## src/rtl/ppu_pkg.sv

```systemverilog
// Shared constants for the PPU scan-out path: pixel format, sync polarity, default blanking.
// PPU_SCANOUT_DOUBLE_EN selects 2x pixel/line doubling (SCALE=2); undefined gives SCALE=1.
package ppu_pkg;

    localparam int unsigned BPP          = 4;
    localparam int unsigned PIX_PER_WORD = 8;

    localparam logic SYNC_ACT = 1'b0;

    localparam int unsigned H_FRONT_DEF = 8;
    localparam int unsigned H_SYNC_DEF  = 16;
    localparam int unsigned H_BACK_DEF  = 8;
    localparam int unsigned V_FRONT_DEF = 2;
    localparam int unsigned V_SYNC_DEF  = 2;
    localparam int unsigned V_BACK_DEF  = 4;

`ifdef PPU_SCANOUT_DOUBLE_EN
    localparam int unsigned SCALE = 2;
`else
    localparam int unsigned SCALE = 1;
`endif
    localparam int unsigned SCALE_SH = (SCALE == 2) ? 1 : 0;

    // Maps "sync asserted" onto the pin level.
    function automatic logic sync_level(input logic asserted);
        return asserted ? SYNC_ACT : ~SYNC_ACT;
    endfunction

endpackage

```

## src/rtl/ppu_timing.sv

```systemverilog
// Raster counters plus combinational decode of active video, syncs, frame irq and the
// fetch/load/shift strobes that pace VRAM reads (scale from ppu_pkg, PPU_SCANOUT_DOUBLE_EN).
module ppu_timing
    import ppu_pkg::*;
#(
    parameter int unsigned FB_W      = 128,
    parameter int unsigned FB_H      = 128,
    parameter int unsigned H_FRONT   = H_FRONT_DEF,
    parameter int unsigned H_SYNC    = H_SYNC_DEF,
    parameter int unsigned H_BACK    = H_BACK_DEF,
    parameter int unsigned V_FRONT   = V_FRONT_DEF,
    parameter int unsigned V_SYNC    = V_SYNC_DEF,
    parameter int unsigned V_BACK    = V_BACK_DEF,
    parameter int unsigned CNT_WIDTH = 10
) (
    input  logic                 clk,
    input  logic                 rst_n,
    output logic                 active_c,
    output logic                 hsync_n_c,
    output logic                 vsync_n_c,
    output logic                 frame_irq_c,
    output logic                 fetch_stb_c,
    output logic [CNT_WIDTH-1:0] fetch_row_c,
    output logic [CNT_WIDTH-1:0] fetch_k_c,
    output logic                 load_stb_c,
    output logic                 shift_stb_c
);

    localparam int unsigned CW       = CNT_WIDTH;
    localparam int unsigned CW1      = CNT_WIDTH + 1;
    localparam int unsigned H_ACT    = FB_W * SCALE;
    localparam int unsigned V_ACT    = FB_H * SCALE;
    localparam int unsigned H_TOTAL  = H_ACT + H_FRONT + H_SYNC + H_BACK;
    localparam int unsigned V_TOTAL  = V_ACT + V_FRONT + V_SYNC + V_BACK;
    localparam int unsigned HS_START = H_ACT + H_FRONT;
    localparam int unsigned HS_END   = HS_START + H_SYNC;
    localparam int unsigned VS_START = V_ACT + V_FRONT;
    localparam int unsigned VS_END   = VS_START + V_SYNC;
    localparam int unsigned P        = PIX_PER_WORD * SCALE;
    localparam int unsigned PSH      = $clog2(P);

    logic [CW-1:0]  h_q, h_d, v_q, v_d;
    logic [CW-1:0]  v_nxt;
    logic [CW-1:0]  fetch_line;
    logic [CW1-1:0] hp3, hp1;
    logic           fetch_mid, fetch_wrap, load_mid, load_wrap;

    // Free-running raster position; v advances on h wrap.
    always_comb begin
        h_d   = h_q + CW'(1);
        v_d   = v_q;
        v_nxt = (v_q == CW'(V_TOTAL - 1)) ? '0 : v_q + CW'(1);
        if (h_q == CW'(H_TOTAL - 1)) begin
            h_d = '0;
            v_d = v_nxt;
        end
    end

    // Reset lands 4 clocks before line 0 so the row-0 word-0 fetch precedes the first pixel.
    always_ff @(posedge clk) begin
        if (!rst_n) begin
            h_q <= CW'(H_TOTAL - 4);
            v_q <= CW'(V_TOTAL - 1);
        end else begin
            h_q <= h_d;
            v_q <= v_d;
        end
    end

    // Word k shows from h=P*k: address at P*k-3, data load at P*k-1; k=0 wraps into blanking.
    always_comb begin
        hp3         = CW1'(h_q) + CW1'(3);
        hp1         = CW1'(h_q) + CW1'(1);
        fetch_mid   = (hp3[PSH-1:0] == '0) && (hp3 >= CW1'(P)) && (hp3 < CW1'(H_ACT));
        fetch_wrap  = (h_q == CW'(H_TOTAL - 3));
        load_mid    = (hp1[PSH-1:0] == '0) && (hp1 >= CW1'(P)) && (hp1 < CW1'(H_ACT));
        load_wrap   = (h_q == CW'(H_TOTAL - 1));
        fetch_line  = fetch_wrap ? v_nxt : v_q;

        active_c    = (h_q < CW'(H_ACT)) && (v_q < CW'(V_ACT));
        hsync_n_c   = sync_level((h_q >= CW'(HS_START)) && (h_q < CW'(HS_END)));
        vsync_n_c   = sync_level((v_q >= CW'(VS_START)) && (v_q < CW'(VS_END)));
        frame_irq_c = (h_q == '0) && (v_q == CW'(V_ACT));
        fetch_stb_c = fetch_mid || fetch_wrap;
        fetch_k_c   = fetch_mid ? CW'(hp3 >> PSH) : '0;
        fetch_row_c = CW'(fetch_line >> SCALE_SH);
        load_stb_c  = load_mid || load_wrap;
        shift_stb_c = ((h_q & CW'(SCALE - 1)) == CW'(SCALE - 1));
    end

endmodule

```

## src/rtl/ppu_scanout.sv

```systemverilog
// Video scan-out: paces VRAM reads and serialises 32-bit words into 4-bit palette indices
// with aligned de/syncs/frame_irq. PPU_SCANOUT_DOUBLE_EN enables 2x pixel and line doubling.
module ppu_scanout
    import ppu_pkg::*;
#(
    parameter int unsigned ADDR_WIDTH = 13,
    parameter int unsigned DATA_WIDTH = 32,
    parameter int unsigned FB_W       = 128,
    parameter int unsigned FB_H       = 128,
    parameter int unsigned H_FRONT    = H_FRONT_DEF,
    parameter int unsigned H_SYNC     = H_SYNC_DEF,
    parameter int unsigned H_BACK     = H_BACK_DEF,
    parameter int unsigned V_FRONT    = V_FRONT_DEF,
    parameter int unsigned V_SYNC     = V_SYNC_DEF,
    parameter int unsigned V_BACK     = V_BACK_DEF,
    parameter int unsigned CNT_WIDTH  = 10
) (
    input  logic                  clk,
    input  logic                  rst_n,
    output logic [ADDR_WIDTH-1:0] addr_ppu,
    input  logic [DATA_WIDTH-1:0] out_ppu,
    output logic [BPP-1:0]        pix,
    output logic                  de,
    output logic                  hsync_n,
    output logic                  vsync_n,
    output logic                  frame_irq
);

    localparam int unsigned WORDS_PER_ROW = FB_W / PIX_PER_WORD;

    logic                  active_c, hsync_n_c, vsync_n_c, frame_irq_c;
    logic                  fetch_stb_c, load_stb_c, shift_stb_c;
    logic [CNT_WIDTH-1:0]  fetch_row_c, fetch_k_c;

    logic [ADDR_WIDTH-1:0] addr_q, addr_d;
    logic [DATA_WIDTH-1:0] sh_q, sh_d;
    logic [BPP-1:0]        pix_q, pix_d;
    logic                  de_q, de_d, hs_q, hs_d, vs_q, vs_d, irq_q, irq_d;
    logic [31:0]           word_idx;

    ppu_timing #(
        .FB_W      (FB_W),
        .FB_H      (FB_H),
        .H_FRONT   (H_FRONT),
        .H_SYNC    (H_SYNC),
        .H_BACK    (H_BACK),
        .V_FRONT   (V_FRONT),
        .V_SYNC    (V_SYNC),
        .V_BACK    (V_BACK),
        .CNT_WIDTH (CNT_WIDTH)
    ) u_timing (
        .clk         (clk),
        .rst_n       (rst_n),
        .active_c    (active_c),
        .hsync_n_c   (hsync_n_c),
        .vsync_n_c   (vsync_n_c),
        .frame_irq_c (frame_irq_c),
        .fetch_stb_c (fetch_stb_c),
        .fetch_row_c (fetch_row_c),
        .fetch_k_c   (fetch_k_c),
        .load_stb_c  (load_stb_c),
        .shift_stb_c (shift_stb_c)
    );

    // Blank-line rows run past the framebuffer; the address simply wraps at ADDR_WIDTH.
    always_comb begin
        word_idx = 32'(fetch_row_c) * 32'(WORDS_PER_ROW) + 32'(fetch_k_c);
        addr_d   = addr_q;
        sh_d     = sh_q;
        if (fetch_stb_c) begin
            addr_d = ADDR_WIDTH'(word_idx << 2);
        end
        if (load_stb_c) begin
            sh_d = out_ppu;
        end else if (shift_stb_c) begin
            sh_d = sh_q >> BPP;
        end
        pix_d = active_c ? sh_q[BPP-1:0] : '0;
        de_d  = active_c;
        hs_d  = hsync_n_c;
        vs_d  = vsync_n_c;
        irq_d = frame_irq_c;
    end

    always_ff @(posedge clk) begin
        if (!rst_n) begin
            addr_q <= '0;
            sh_q   <= '0;
            pix_q  <= '0;
            de_q   <= 1'b0;
            hs_q   <= ~SYNC_ACT;
            vs_q   <= ~SYNC_ACT;
            irq_q  <= 1'b0;
        end else begin
            addr_q <= addr_d;
            sh_q   <= sh_d;
            pix_q  <= pix_d;
            de_q   <= de_d;
            hs_q   <= hs_d;
            vs_q   <= vs_d;
            irq_q  <= irq_d;
        end
    end

    assign addr_ppu  = addr_q;
    assign pix       = pix_q;
    assign de        = de_q;
    assign hsync_n   = hs_q;
    assign vsync_n   = vs_q;
    assign frame_irq = irq_q;

endmodule

```

## config.mk

```make
export PLATFORM = ihp-sg13g2
export DESIGN_NAME = ppu_scanout
export DESIGN_NICKNAME = d
export VERILOG_FILES = /design/src/rtl/ppu_pkg.sv /design/src/rtl/ppu_timing.sv /design/src/rtl/ppu_scanout.sv
export SDC_FILE = /design/constraint.sdc
export NUM_CORES = 1
export LEC_CHECK = 0
export BUFFER_PORTS_ARGS = -buffer_cell sg13g2_buf_2
export CORE_UTILIZATION = 30
export DETAILED_ROUTE_END_ITERATION = 10
export GPL_ROUTABILITY_DRIVEN = 0
export GPL_TIMING_DRIVEN = 0
export PLACE_DENSITY = 0.47
export SETUP_SLACK_MARGIN = 0.1
export SYNTH_ARGS = -nofsm -noshare
export SYNTH_HDL_FRONTEND = slang
export SYNTH_SLANG_ARGS = --single-unit
```

## constraint.sdc

```tcl
create_clock -name clk -period 3.1 [get_ports clk]
set_input_delay 0.155 -clock clk [delete_from_list [all_inputs] [get_ports clk]]
set_output_delay 0.155 -clock clk [all_outputs]
set_load 0.01 [all_outputs]
```

==> metrics.cfg, run 1 <==
[critical_path]
critical-path-slowest-cell=and4_2
worst_setup_path_start_kind=flip-flop
path_delay_family=buffers and inverters
critPathRequiredTime_ps=3260
criticalPathCategory=reg2reg
crit_chain=buf_8 -> buf_1 -> and4_2 -> and2_1 -> a21oi_1 -> nor2_2 -> buf_2 -> buf_1 -> buf_8 -> buf_1 -> nand2_1 -> a21oi_1
r2r_cells=12
cp_num_cells=12
crit_path_start=u_timing.h_q[0]$_SDFF_PP0_
cpPeakStageDelay_ps=250
cpMostUsedCell=buf_1
reg2reg_to=sh_q[18]$_SDFF_PN0_
cp.arrival_ps=2040
crit_path_end_kind=flip-flop
r2r_slack_ps=1220
path_max_fanout=8
worst-path-buf-inv=6
r2r-start=u_timing.h_q[0]$_SDFF_PP0_

[timing]
tns_ps=0
drv_fanout=1
slew_headroom_pct=80.43
slew_viol_final=0
skew_ps=4.255
rsz0062_at_grt=no
worstMarginPinSlew_ps=490.7
post-route-min-period_ps=1881
setup_violations=0
hold_slack_ps=46.48
finalHoldViolCount=0
max_freq_mhz=531.7
fin_crit_sh_pct=60.67
setup_slack_ps=1219

[placement]
pre_cts_slack_ps=1195
dp_hpwl_um=9299
port_buffers=52

[global_route]
grt_pass1_vias=2867
track_usage_pct=5.438
grt_pass1_wl_um=19080
grt_max_degree=17
grt_overflow_total=0
antenna_found_initial=0

[drt]
via_per_inst=5.160
finalWirelength_um=12230
first_iter_violations=115
wl_metal3_um=5522
vias=2745
first_pass_iters=4
wl_metal4_um=53
wire_per_inst_um=22.99
drt-metal2-wl_um=6655
drcViolationCount=0
final_antenna_net_count=0

[die]
core_sq_um=20140
io-pin-count=55
dieArea_sq_um=32260
taps=0
die_w_um=179.6
start_util_pct=31.15
rows=37
die_h_um=179.6

[finish]
final.fill_count=1269
final_nets=559
diodes=0
area_growth_pct=32.04
layout-drive-gt1-share_pct=18.80

[yosys]
synthCells=357
ys_warn_count=1
synth.distinct_cells=36
ys_seq_elements=71
yosysSeqAreaShare_pct=55.44
avgSynthCellArea_sq_um=17.57
netlist_area_sq_um=6274

[pwr]
p_leak_nw=784.9
power.internal_mw=2.093
p_switching_uw=412.7
combPwrFrac_pct=5.4
p_clk_share_pct=44.1
seq_power_share_pct=50.5
power_density_nw_per_um2=302.5
ir_drop_v=0.003000
switching_share_pct=16.47

[status]
status=complete, but fails checks
violations=max-fanout violations

[cts]
insertion_delay_ps=290
cts_made_buffers=17
cts_sinks=71
clock_path_buffers=2
cts_tree=built
cts.repair.resized=0
cts_root_buf=buf_8
cts_max_level=4
clk_pin_slew_worst_paths_ps=30

[min_path]
hold_end=sh_q[0]$_SDFF_PN0_
worstHoldStart=out_ppu[0]
whs_path_depth=3
holdCritPathClass=in2reg

[run]
cap_violations=0

power by group through the flow:
stage          clock network (mW)  registers, mW  logic (mW)
2_1_floorplan                   0           1.27      0.0845
3_3_place_gp                    0           1.28       0.124
3_5_place_dp                    0           1.28       0.131
4_1_cts                      1.14           1.27       0.135
5_1_grt                      1.17           1.27       0.151
6_report                     1.11           1.27       0.134
metal layers:
metal   track usage, %  share of wire [%]  vias to the layer above
Metal3           8.730                 45                       22
Metal1               -                  -                     1552
Metal5               0                  0                        -
Metal4               0               0.43                        0
Metal2           13.51                 54                     1171
cell families after synthesis:
family | after synthesis | share of synthesized area, %
and+or+nand+nor | 144 | 21.17
AOI/OAI and AO/OA | 92 | 13.39
other | 2 | 0.2313
DFF | 71 | 55.44
xor gates and xnor gates | 14 | 3.239
buffers and inverters | 34 | 6.536
timing repair:
item | 4_1_cts | 5_1_grt
hold buffers | 4 | 0
hold endpoints to repair | 4 | 0
setup buffers | 0 | 0
setup endpoints to repair | 0 | 0
how the worst max path moves through the flow:
stage                                     to  slack, ps
floorplan           addr_ppu[9]$_SDFFE_PN0P_       1870
global placement         sh_q[30]$_SDFF_PN0_       1610
detailed placement       sh_q[21]$_SDFF_PN0_       1190
CTS                      sh_q[21]$_SDFF_PN0_       1170
global route             sh_q[21]$_SDFF_PN0_        990
finish                   sh_q[18]$_SDFF_PN0_       1220
registers in the layout, summed over array words and instances (netlist names):
signal / count
addr_ppu: 11
hsync_n: 1
u_timing.v_q: 10
u_timing.h_q: 10
pix: 4
vsync_n: 1
frame_irq: 1
sh_q: 32
de: 1
synth_stat cells:
| library cell | number | area share [%] |
|---|---|---|
| nor2_1 | 24 | 2.8 |
| a22oi_1 | 1 | 0.17 |
| a21o_1 | 1 | 0.20 |
| xnor2_1 | 8 | 1.9 |
| o21ai_1 | 42 | 6.1 |
| xor2_1 | 6 | 1.4 |
| nand3b_1 | 1 | 0.20 |
| and3_1 | 2 | 0.40 |
| buf_16 | 1 | 0.72 |
| nor3_1 | 6 | 0.87 |
| and4_1 | 2 | 0.46 |
| nor3_2 | 3 | 0.78 |
| buf_8 | 5 | 1.9 |
| buf_4 | 7 | 1.6 |
| nand3_1 | 11 | 1.6 |
| buf_2 | 4 | 0.58 |
| dfrbpq_1 | 71 | 55 |
| tielo | 1 | 0.12 |
| nand2_1 | 44 | 5.1 |
| nor2_2 | 5 | 0.87 |
| or4_1 | 5 | 1.2 |
| nand2_2 | 2 | 0.35 |
| nor4_2 | 2 | 0.69 |
| inv_1 | 8 | 0.69 |
| nand4_1 | 8 | 1.4 |
| nand2b_1 | 3 | 0.43 |
| tiehi | 1 | 0.12 |
| buf_1 | 9 | 1.0 |
| or3_2 | 1 | 0.23 |
| or3_1 | 1 | 0.20 |
| a21oi_1 | 48 | 6.9 |
| or2_1 | 2 | 0.29 |
| nor2b_1 | 2 | 0.29 |
| and2_1 | 16 | 2.3 |
| and4_2 | 1 | 0.26 |
| nor4_1 | 3 | 0.52 |
layout by cell type, fill, tap and decap left out, types with 11 or more instances in the layout:
| cell type | Yosys | final |
|---|---|---|
| a21oi_1 | 48 | 48 |
| and2_1 | 16 | 16 |
| buf_1 | 9 | 31 |
| buf_16 | 1 | 17 |
| buf_2 | 4 | 56 |
| dfrbpq_1 | 71 | 71 |
| inv_1 | 8 | 17 |
| nand2_1 | 44 | 44 |
| nand3_1 | 11 | 11 |
| nor2_1 | 24 | 24 |
| o21ai_1 | 42 | 42 |
| tiehi | 1 | 71 |
area by class of cell:
| type | count | area (sq um) | share of cell area (%) |
|---|---|---|---|
| plain buffers | 26 | 366.5 | 4.424 |
| clock buffers | 17 | 749.3 | 9.045 |
| clock inverters | 9 | 48.99 | 0.5913 |
| inverters | 8 | 43.55 | 0.5256 |
| multi-input cells | 250 | 2371 | 28.62 |
| flip-flops and latches | 71 | 3478 | 41.98 |
| tie cells | 73 | 529.8 | 6.395 |
| repair buffers | 78 | 696.7 | 8.410 |
through the flow:
stage | area [sq um] | total power [mW] | std cells | util, %
final | 8285 | 2.506 | 532 | 41.14
after global routing | 8285 | 2.592 | 532 | 41.14
after CTS | 8285 | 2.536 | 532 | 41.14
after detailed placement | 7421 | 1.407 | 502 | 36.85
after global placement | 7261 | 1.400 | 480 | 36.05
after floorplan | 6789 | 1.359 | 428 | -
worst register-to-register path: stages (launching register included):
cell and delay (ps):
dfrbpq_1 190, buf_8 80, buf_1 150, and4_2 250, and2_1 140, a21oi_1 120
nor2_2 70, buf_2 100, buf_1 200, buf_8 130, buf_1 160, nand2_1 90
a21oi_1 70
No activity file was read; power rests on OpenSTA's default activity.
==> inputs of run 2 (changes only) <==
==> constraint.sdc (replaced) <==
create_clock -name clk -period 1.8 [get_ports clk]
set_input_delay 0.09 -clock clk [delete_from_list [all_inputs] [get_ports clk]]
set_output_delay 0.09 -clock clk [all_outputs]
set_load 0.01 [all_outputs]
==> metrics.cfg, run 2 (synthesis gave the netlist of run 1 again) <==
[finish]
multiInputGateArea_sq_um=2384  ; +0.54%
top_register=sh_q
layout-drive-gt1-share_pct=19.96  ; +1.2 points
final_cell_mix=dfrbpq_1 (71), tiehi (71), buf_2 (64), a21oi_1 (47), nand2_1 (43)
diodes=0  ; unchanged
final.fill_count=1235  ; -2.7%
final_nets=593  ; +6.1%
final-seq-area_sq_um=3478  ; unchanged
design_area_sq_um=8827  ; +6.5%
largest_reg_flops=32  ; unchanged
area_growth_pct=40.69

[pwr]
power.total_mw=4.362  ; +74%
p_leak_nw=761.7  ; -3.0%
ir_drop_v=0.006560  ; +120%
power.internal_mw=3.641  ; +74%
p_clk_share_pct=43.7  ; -0.4 points
combPwrFrac_pct=6.3  ; +0.9 points
switching_share_pct=16.51  ; +0.040 points
seq_power_share_pct=50.0  ; -0.5 points
power_density_nw_per_um2=494.2  ; +63%
p_switching_uw=720.1  ; +74%

[placement]
pre_cts_slack_ps=-105.0  ; -1300 ps
port_buffers=52  ; unchanged
postPlaceCellArea_sq_um=7421  ; unchanged
dp_hpwl_um=9299  ; unchanged

[timing]
finalHoldViolCount=0  ; unchanged
rsz0062_at_grt=yes
slew_viol_final=0  ; unchanged
max_freq_mhz=630.0  ; +18%
worstMarginPinSlew_ps=484.4  ; -6.312 ps
skew_ps=4.100  ; -0.1545 ps
fin_crit_sh_pct=88.18  ; +28 points
post-route-min-period_ps=1587  ; -293.6 ps
drv_fanout=1  ; unchanged
slew_headroom_pct=80.68  ; +0.25 points
setup_violations=0  ; unchanged
setup_slack_ps=212.8  ; -1006 ps

[status]
violations=max-fanout violations
status=complete, but fails checks

[drt]
finalWirelength_um=12710  ; +3.9%
drcViolationCount=0  ; unchanged
wire_per_inst_um=22.46  ; -2.3%
first_pass_iters=4  ; unchanged
final_antenna_net_count=0  ; unchanged
first_iter_violations=117  ; +1.7%
vias=2882  ; +5.0%
via_per_inst=5.092  ; -1.3%

[critical_path]
reg2reg_to=addr_ppu[10]$_SDFFE_PN0P_
criticalPathCategory=reg2reg
critical-path-slowest-cell=or4_1
crit_path_start=u_timing.h_q[5]$_SDFF_PP0_
worst_setup_path_start_kind=flip-flop
cpPeakStageDelay_ps=210  ; -40 ps
r2r_cells=11  ; -1
crit_path_end_kind=flip-flop
critPathRequiredTime_ps=1960  ; -1300 ps
crit_chain=buf_16 -> buf_2 -> nor4_2 -> nand2_2 -> or4_1 -> buf_4 -> buf_8 -> buf_1 -> nor4_2 -> a21oi_1 -> a21oi_1
cp.arrival_ps=1750  ; -290 ps
path_delay_family=simple AND/OR/NAND/NOR gates
r2r_slack_ps=210  ; -1010 ps
endpoint=addr_ppu[10]$_SDFFE_PN0P_
path_max_fanout=8  ; unchanged
r2r-start=u_timing.h_q[5]$_SDFF_PP0_
worst-path-buf-inv=5  ; -1
cp_num_cells=11  ; -1

[min_path]
holdCritPathClass=in2reg

[cts]
cts_max_level=4  ; unchanged
clk_pin_slew_worst_paths_ps=30  ; about the same
cts_tree=built
cts_sinks=71  ; unchanged
cts_made_buffers=17  ; unchanged
cts_root_buf=buf_8
insertion_delay_ps=290  ; about the same
clock_path_buffers=2  ; unchanged

[die]
rows=37  ; unchanged
taps=0  ; unchanged
io-pin-count=55  ; unchanged
start_util_pct=31.15  ; unchanged
core_sq_um=20140  ; unchanged
die_w_um=179.6  ; unchanged
die_h_um=179.6  ; unchanged
dieArea_sq_um=32260  ; unchanged

[global_route]
grt_pass1_vias=3015  ; +5.2%
grt_overflow_total=0  ; unchanged
track_usage_pct=5.611  ; +0.17 points
grt_max_degree=17  ; unchanged
busiest_layer=Metal2
antenna_found_initial=0  ; unchanged
metal2_usage_pct=14.11  ; +0.60 points
metal3_usage_pct=8.829  ; +0.099 points
metal4_usage_pct=0.05610  ; +0.056 points
grt_pass1_wl_um=19810  ; +3.8%

[run]
cap_violations=0  ; unchanged

## run 2: worst min path at each step
stage           startpoint                  end  slack [ps]  cells past startpoint
5_1_grt        out_ppu[27]  sh_q[27]$_SDFF_PN0_          10                      3
2_1_floorplan  out_ppu[28]  sh_q[28]$_SDFF_PN0_         180                      1
4_1_cts        out_ppu[27]  sh_q[27]$_SDFF_PN0_          10                      3
3_3_place_gp   out_ppu[31]  sh_q[31]$_SDFF_PN0_         240                      2
3_5_place_dp   out_ppu[31]  sh_q[31]$_SDFF_PN0_         240                      2
6_report       out_ppu[27]  sh_q[27]$_SDFF_PN0_           6                      3
## run 2: area by class of cell
class                      count  area share [%]
clock buffer                  17           8.489
buffer                        26           4.152
timing repair buffer         112           13.90
multi-input combinational    250           27.01
clock inverter                 9          0.5550
tie                           73           6.002
inverter                       8          0.4933
sequential                    71           39.40
## run 2: timing repair
item                                    CTS  global route
hold buffers                             31             0
pin swaps                                 0             2
endpoints found under the setup margin   29            39
hold endpoints to repair                 31             0
setup buffers                             2             5
resized for setup                         9             7
## run 2: power groups by stage
stage	combinational (mW)	sequential [mW]	clock (mW)
6_report	0.275	2.18	1.91
5_1_grt	0.307	2.18	2.02
4_1_cts	0.271	2.18	1.96
3_5_place_dp	0.226	2.20	0
3_3_place_gp	0.213	2.20	0
2_1_floorplan	0.145	2.19	0
## run 2: layer usage
metal	vias to the layer above	wire length [um]
Metal3	26	5630
Metal5	-	0
Metal4	0	136
Metal2	1237	6943
Metal1	1619	-
## run 2: tightest hold or removal path: stages
cell and delay [ps]:
buf_2 60, o21ai_1 40, a21oi_1 70
## run 2: stage by stage
step                util [%]  hold WS (ps)  TNS [ps]  cells
finish                 43.83         5.713         0    566
global route           43.83         14.56         0    566
CTS                    43.50         9.779         0    561
detailed placement     36.85         242.6     -1013    502
global placement       36.05         241.1         0    480
floorplan                  -         176.5         0    428
==> inputs of run 3 (changes only) <==
--- a/config.mk
+++ b/config.mk
@@ -10,8 +10,9 @@
 export DETAILED_ROUTE_END_ITERATION = 10
 export GPL_ROUTABILITY_DRIVEN = 0
 export GPL_TIMING_DRIVEN = 0
-export PLACE_DENSITY = 0.47
+export PLACE_DENSITY = 0.46
 export SETUP_SLACK_MARGIN = 0.1
 export SYNTH_ARGS = -nofsm -noshare
 export SYNTH_HDL_FRONTEND = slang
+export SYNTH_HIERARCHICAL = 1
 export SYNTH_SLANG_ARGS = --single-unit
==> metrics.cfg, run 3 <==
[cts]
cts_root_buf=buf_8
cts_tree=built
cts_max_level=4  ; unchanged
cts_sinks=71  ; unchanged
cts_made_buffers=17  ; unchanged
clock_path_buffers=2  ; unchanged
clk_pin_slew_worst_paths_ps=30  ; about the same
insertion_delay_ps=310  ; +20 ps

[finish]
mostFrequentLayoutCell=tiehi
final_nets=719  ; +21%
final_cell_mix=tiehi (72), dfrbpq_1 (69), buf_2 (68), nor2_1 (59), buf_1 (46)
area_growth_pct=36.61
largest_reg_flops=32  ; unchanged
final.fill_count=1520  ; +23%
layout-drive-gt1-share_pct=16.62  ; -3.3 points
top_register=sh_q
diodes=0  ; unchanged
multiInputGateArea_sq_um=3551  ; +49%
final-seq-area_sq_um=3482  ; +0.10%

[global_route]
grt_overflow_total=0  ; unchanged
grt_max_degree=17  ; unchanged
grt_pass1_vias=3848  ; +28%
track_usage_pct=5.914  ; +0.30 points
antenna_found_initial=0  ; unchanged
grt_pass1_wl_um=24450  ; +23%

[drt]
via_per_inst=5.318  ; +4.4%
drcViolationCount=0  ; unchanged
first_iter_violations=200  ; +71%
first_pass_iters=4  ; unchanged
wl_metal4_um=205  ; +51%
wire_per_inst_um=23.02  ; +2.5%
wl_metal3_um=7016  ; +25%
finalWirelength_um=15930  ; +25%
final_antenna_net_count=0  ; unchanged
drt-metal2-wl_um=8710  ; +25%
top_layer=Metal4
vias=3680  ; +28%

[critical_path]
crit_path_end_kind=flip-flop
criticalPathCategory=reg2reg
critPathRequiredTime_ps=1980  ; +20 ps
cp.arrival_ps=1800  ; +50 ps
r2r_cells=13  ; +2
reg2reg_to=addr_ppu[7]$_SDFFE_PN0P_
path_max_fanout=8  ; unchanged
r2r_slack_ps=180  ; -30 ps
r2r-start=u_timing/h_q[2]$_SDFF_PN1_
worst_setup_path_start_kind=flip-flop

[min_path]
hold_end=sh_q[27]$_SDFFE_PN0P_
worstHoldStart=out_ppu[27]
holdCritPathClass=in2reg
whs_path_depth=3  ; unchanged

[timing]
slew_headroom_pct=88.90  ; +8.2 points
drv_fanout=1  ; unchanged
finalHoldViolCount=0  ; unchanged
fin_crit_sh_pct=89.95  ; +1.8 points
post-route-min-period_ps=1619  ; +31.82 ps
slew_viol_final=0  ; unchanged
rsz0062_at_grt=yes
skew_ps=28.29  ; +24.19 ps
worstMarginPinSlew_ps=278.2  ; -206.2 ps
setup_violations=0  ; unchanged
max_freq_mhz=617.6  ; -2.0%
hold_slack_ps=13.27  ; +7.557 ps

[die]
io-pin-count=55  ; unchanged
die_h_um=192.9  ; +7.4%
start_util_pct=30.67  ; -0.49 points
core_sq_um=24400  ; +21%
taps=0  ; unchanged
dieArea_sq_um=37220  ; +15%
rows=41  ; +11%
die_w_um=192.9  ; +7.4%

[status]
status=complete, but fails checks
violations=max-fanout violations

[yosys]
avgSynthCellArea_sq_um=15.92  ; -9.4%
netlist_area_sq_um=7483  ; +19%
synthCells=470  ; +32%
ys_warn_count=4  ; +3

[pwr]
ir_drop_v=0.005398  ; -18%
p_leak_nw=946.6  ; +24%
power_density_nw_per_um2=446.4  ; -9.7%
power.total_mw=4.563  ; +4.6%

[run]
cap_violations=0  ; unchanged

[placement]
dp_hpwl_um=12050  ; +30%
port_buffers=52  ; unchanged

-- run 3: cell types whose count changed in the layout (fill, tap and decap cells not counted), moves of 13 or more --
cell / delta
nand2_1: -13
a21oi_1: -24
nor3_1: +35
nor2b_1: +28
nand3_1: +14
o21ai_1: -29
buf_1: +18
nor2_1: +36
mux2_1: +33
-- run 3: metrics by stage --
stage | cells | worst slack [ps] | cell area, sq um | setup TNS [ps] | utilization (%)
after detailed placement | 621 | -259.4 | 8673 | -7703 | 35.54
after CTS | 686 | 61.03 | 10070 | 0 | 41.26
after global placement | 598 | 85.82 | 8506 | 0 | 34.86
after floorplan | 546 | 379.9 | 8034 | 0 | -
final | 692 | 180.9 | 10220 | 0 | 41.89
after global routing | 692 | 84.00 | 10220 | 0 | 41.89
-- run 3: worst max-delay path, cell delays in order, from the launching register on --
cell	delay (ps)
dfrbpq_2	180
buf_8	70
buf_8	70
nand3_1	80
buf_4	90
buf_8	80
nor4_2	160
buf_2	150
nand2_2	60
xnor2_1	140
xor2_1	170
xnor2_1	120
nand2_1	70
a21oi_1	70
-- run 3: what timing repair did --
action                                 4_1_cts  5_1_grt
endpoints found under the hold margin       30        0
hold buffers                                30        0
setup buffers                                9        6
pin swaps                                    6       11
resized for setup                           15       23
setup endpoints to repair                   45       42
-- run 3: area by class of cell --
| type | count | share of cell area (%) |
|---|---|---|
| clock inverters | 9 | 0.4792 |
| flip-flops and latches | 71 | 34.06 |
| inverters | 12 | 0.6390 |
| multi-input cells | 343 | 34.74 |
| clock buffers | 17 | 7.331 |
| repair buffers | 120 | 13.21 |
| plain buffers | 40 | 3.869 |
| tie cells | 80 | 5.680 |
-- run 3: power breakdown --
part	internal, mW	total (mW)	switching, mW
combinational	0.220	0.433	0.212
sequential	2.19	2.21	0.0247
clock	1.35	1.92	0.571
-- run 3: metal layers --
metal | vias up | track usage (%)
Metal1 | 1998 | -
Metal2 | 1648 | 14.42
Metal3 | 34 | 9.690
Metal4 | 0 | 0
Metal5 | - | 0
-- run 3: worst max-delay path by stage --
stage	slack [ps]	from	end
2_1_floorplan	380	u_timing/h_q[6]$_SDFF_PP0_	addr_ppu[7]$_SDFFE_PN0P_
3_3_place_gp	90	u_timing/h_q[0]$_SDFF_PP0_	sh_q[27]$_SDFFE_PN0P_
3_5_place_dp	-260	u_timing/h_q[2]$_SDFF_PN1_	sh_q[24]$_SDFFE_PN0P_
4_1_cts	60	u_timing/h_q[2]$_SDFF_PN1_	addr_ppu[7]$_SDFFE_PN0P_
5_1_grt	80	u_timing/v_q[1]$_SDFFE_PN1P_	addr_ppu[11]$_SDFFE_PN0P_
6_report	180	u_timing/h_q[2]$_SDFF_PN1_	addr_ppu[7]$_SDFFE_PN0P_
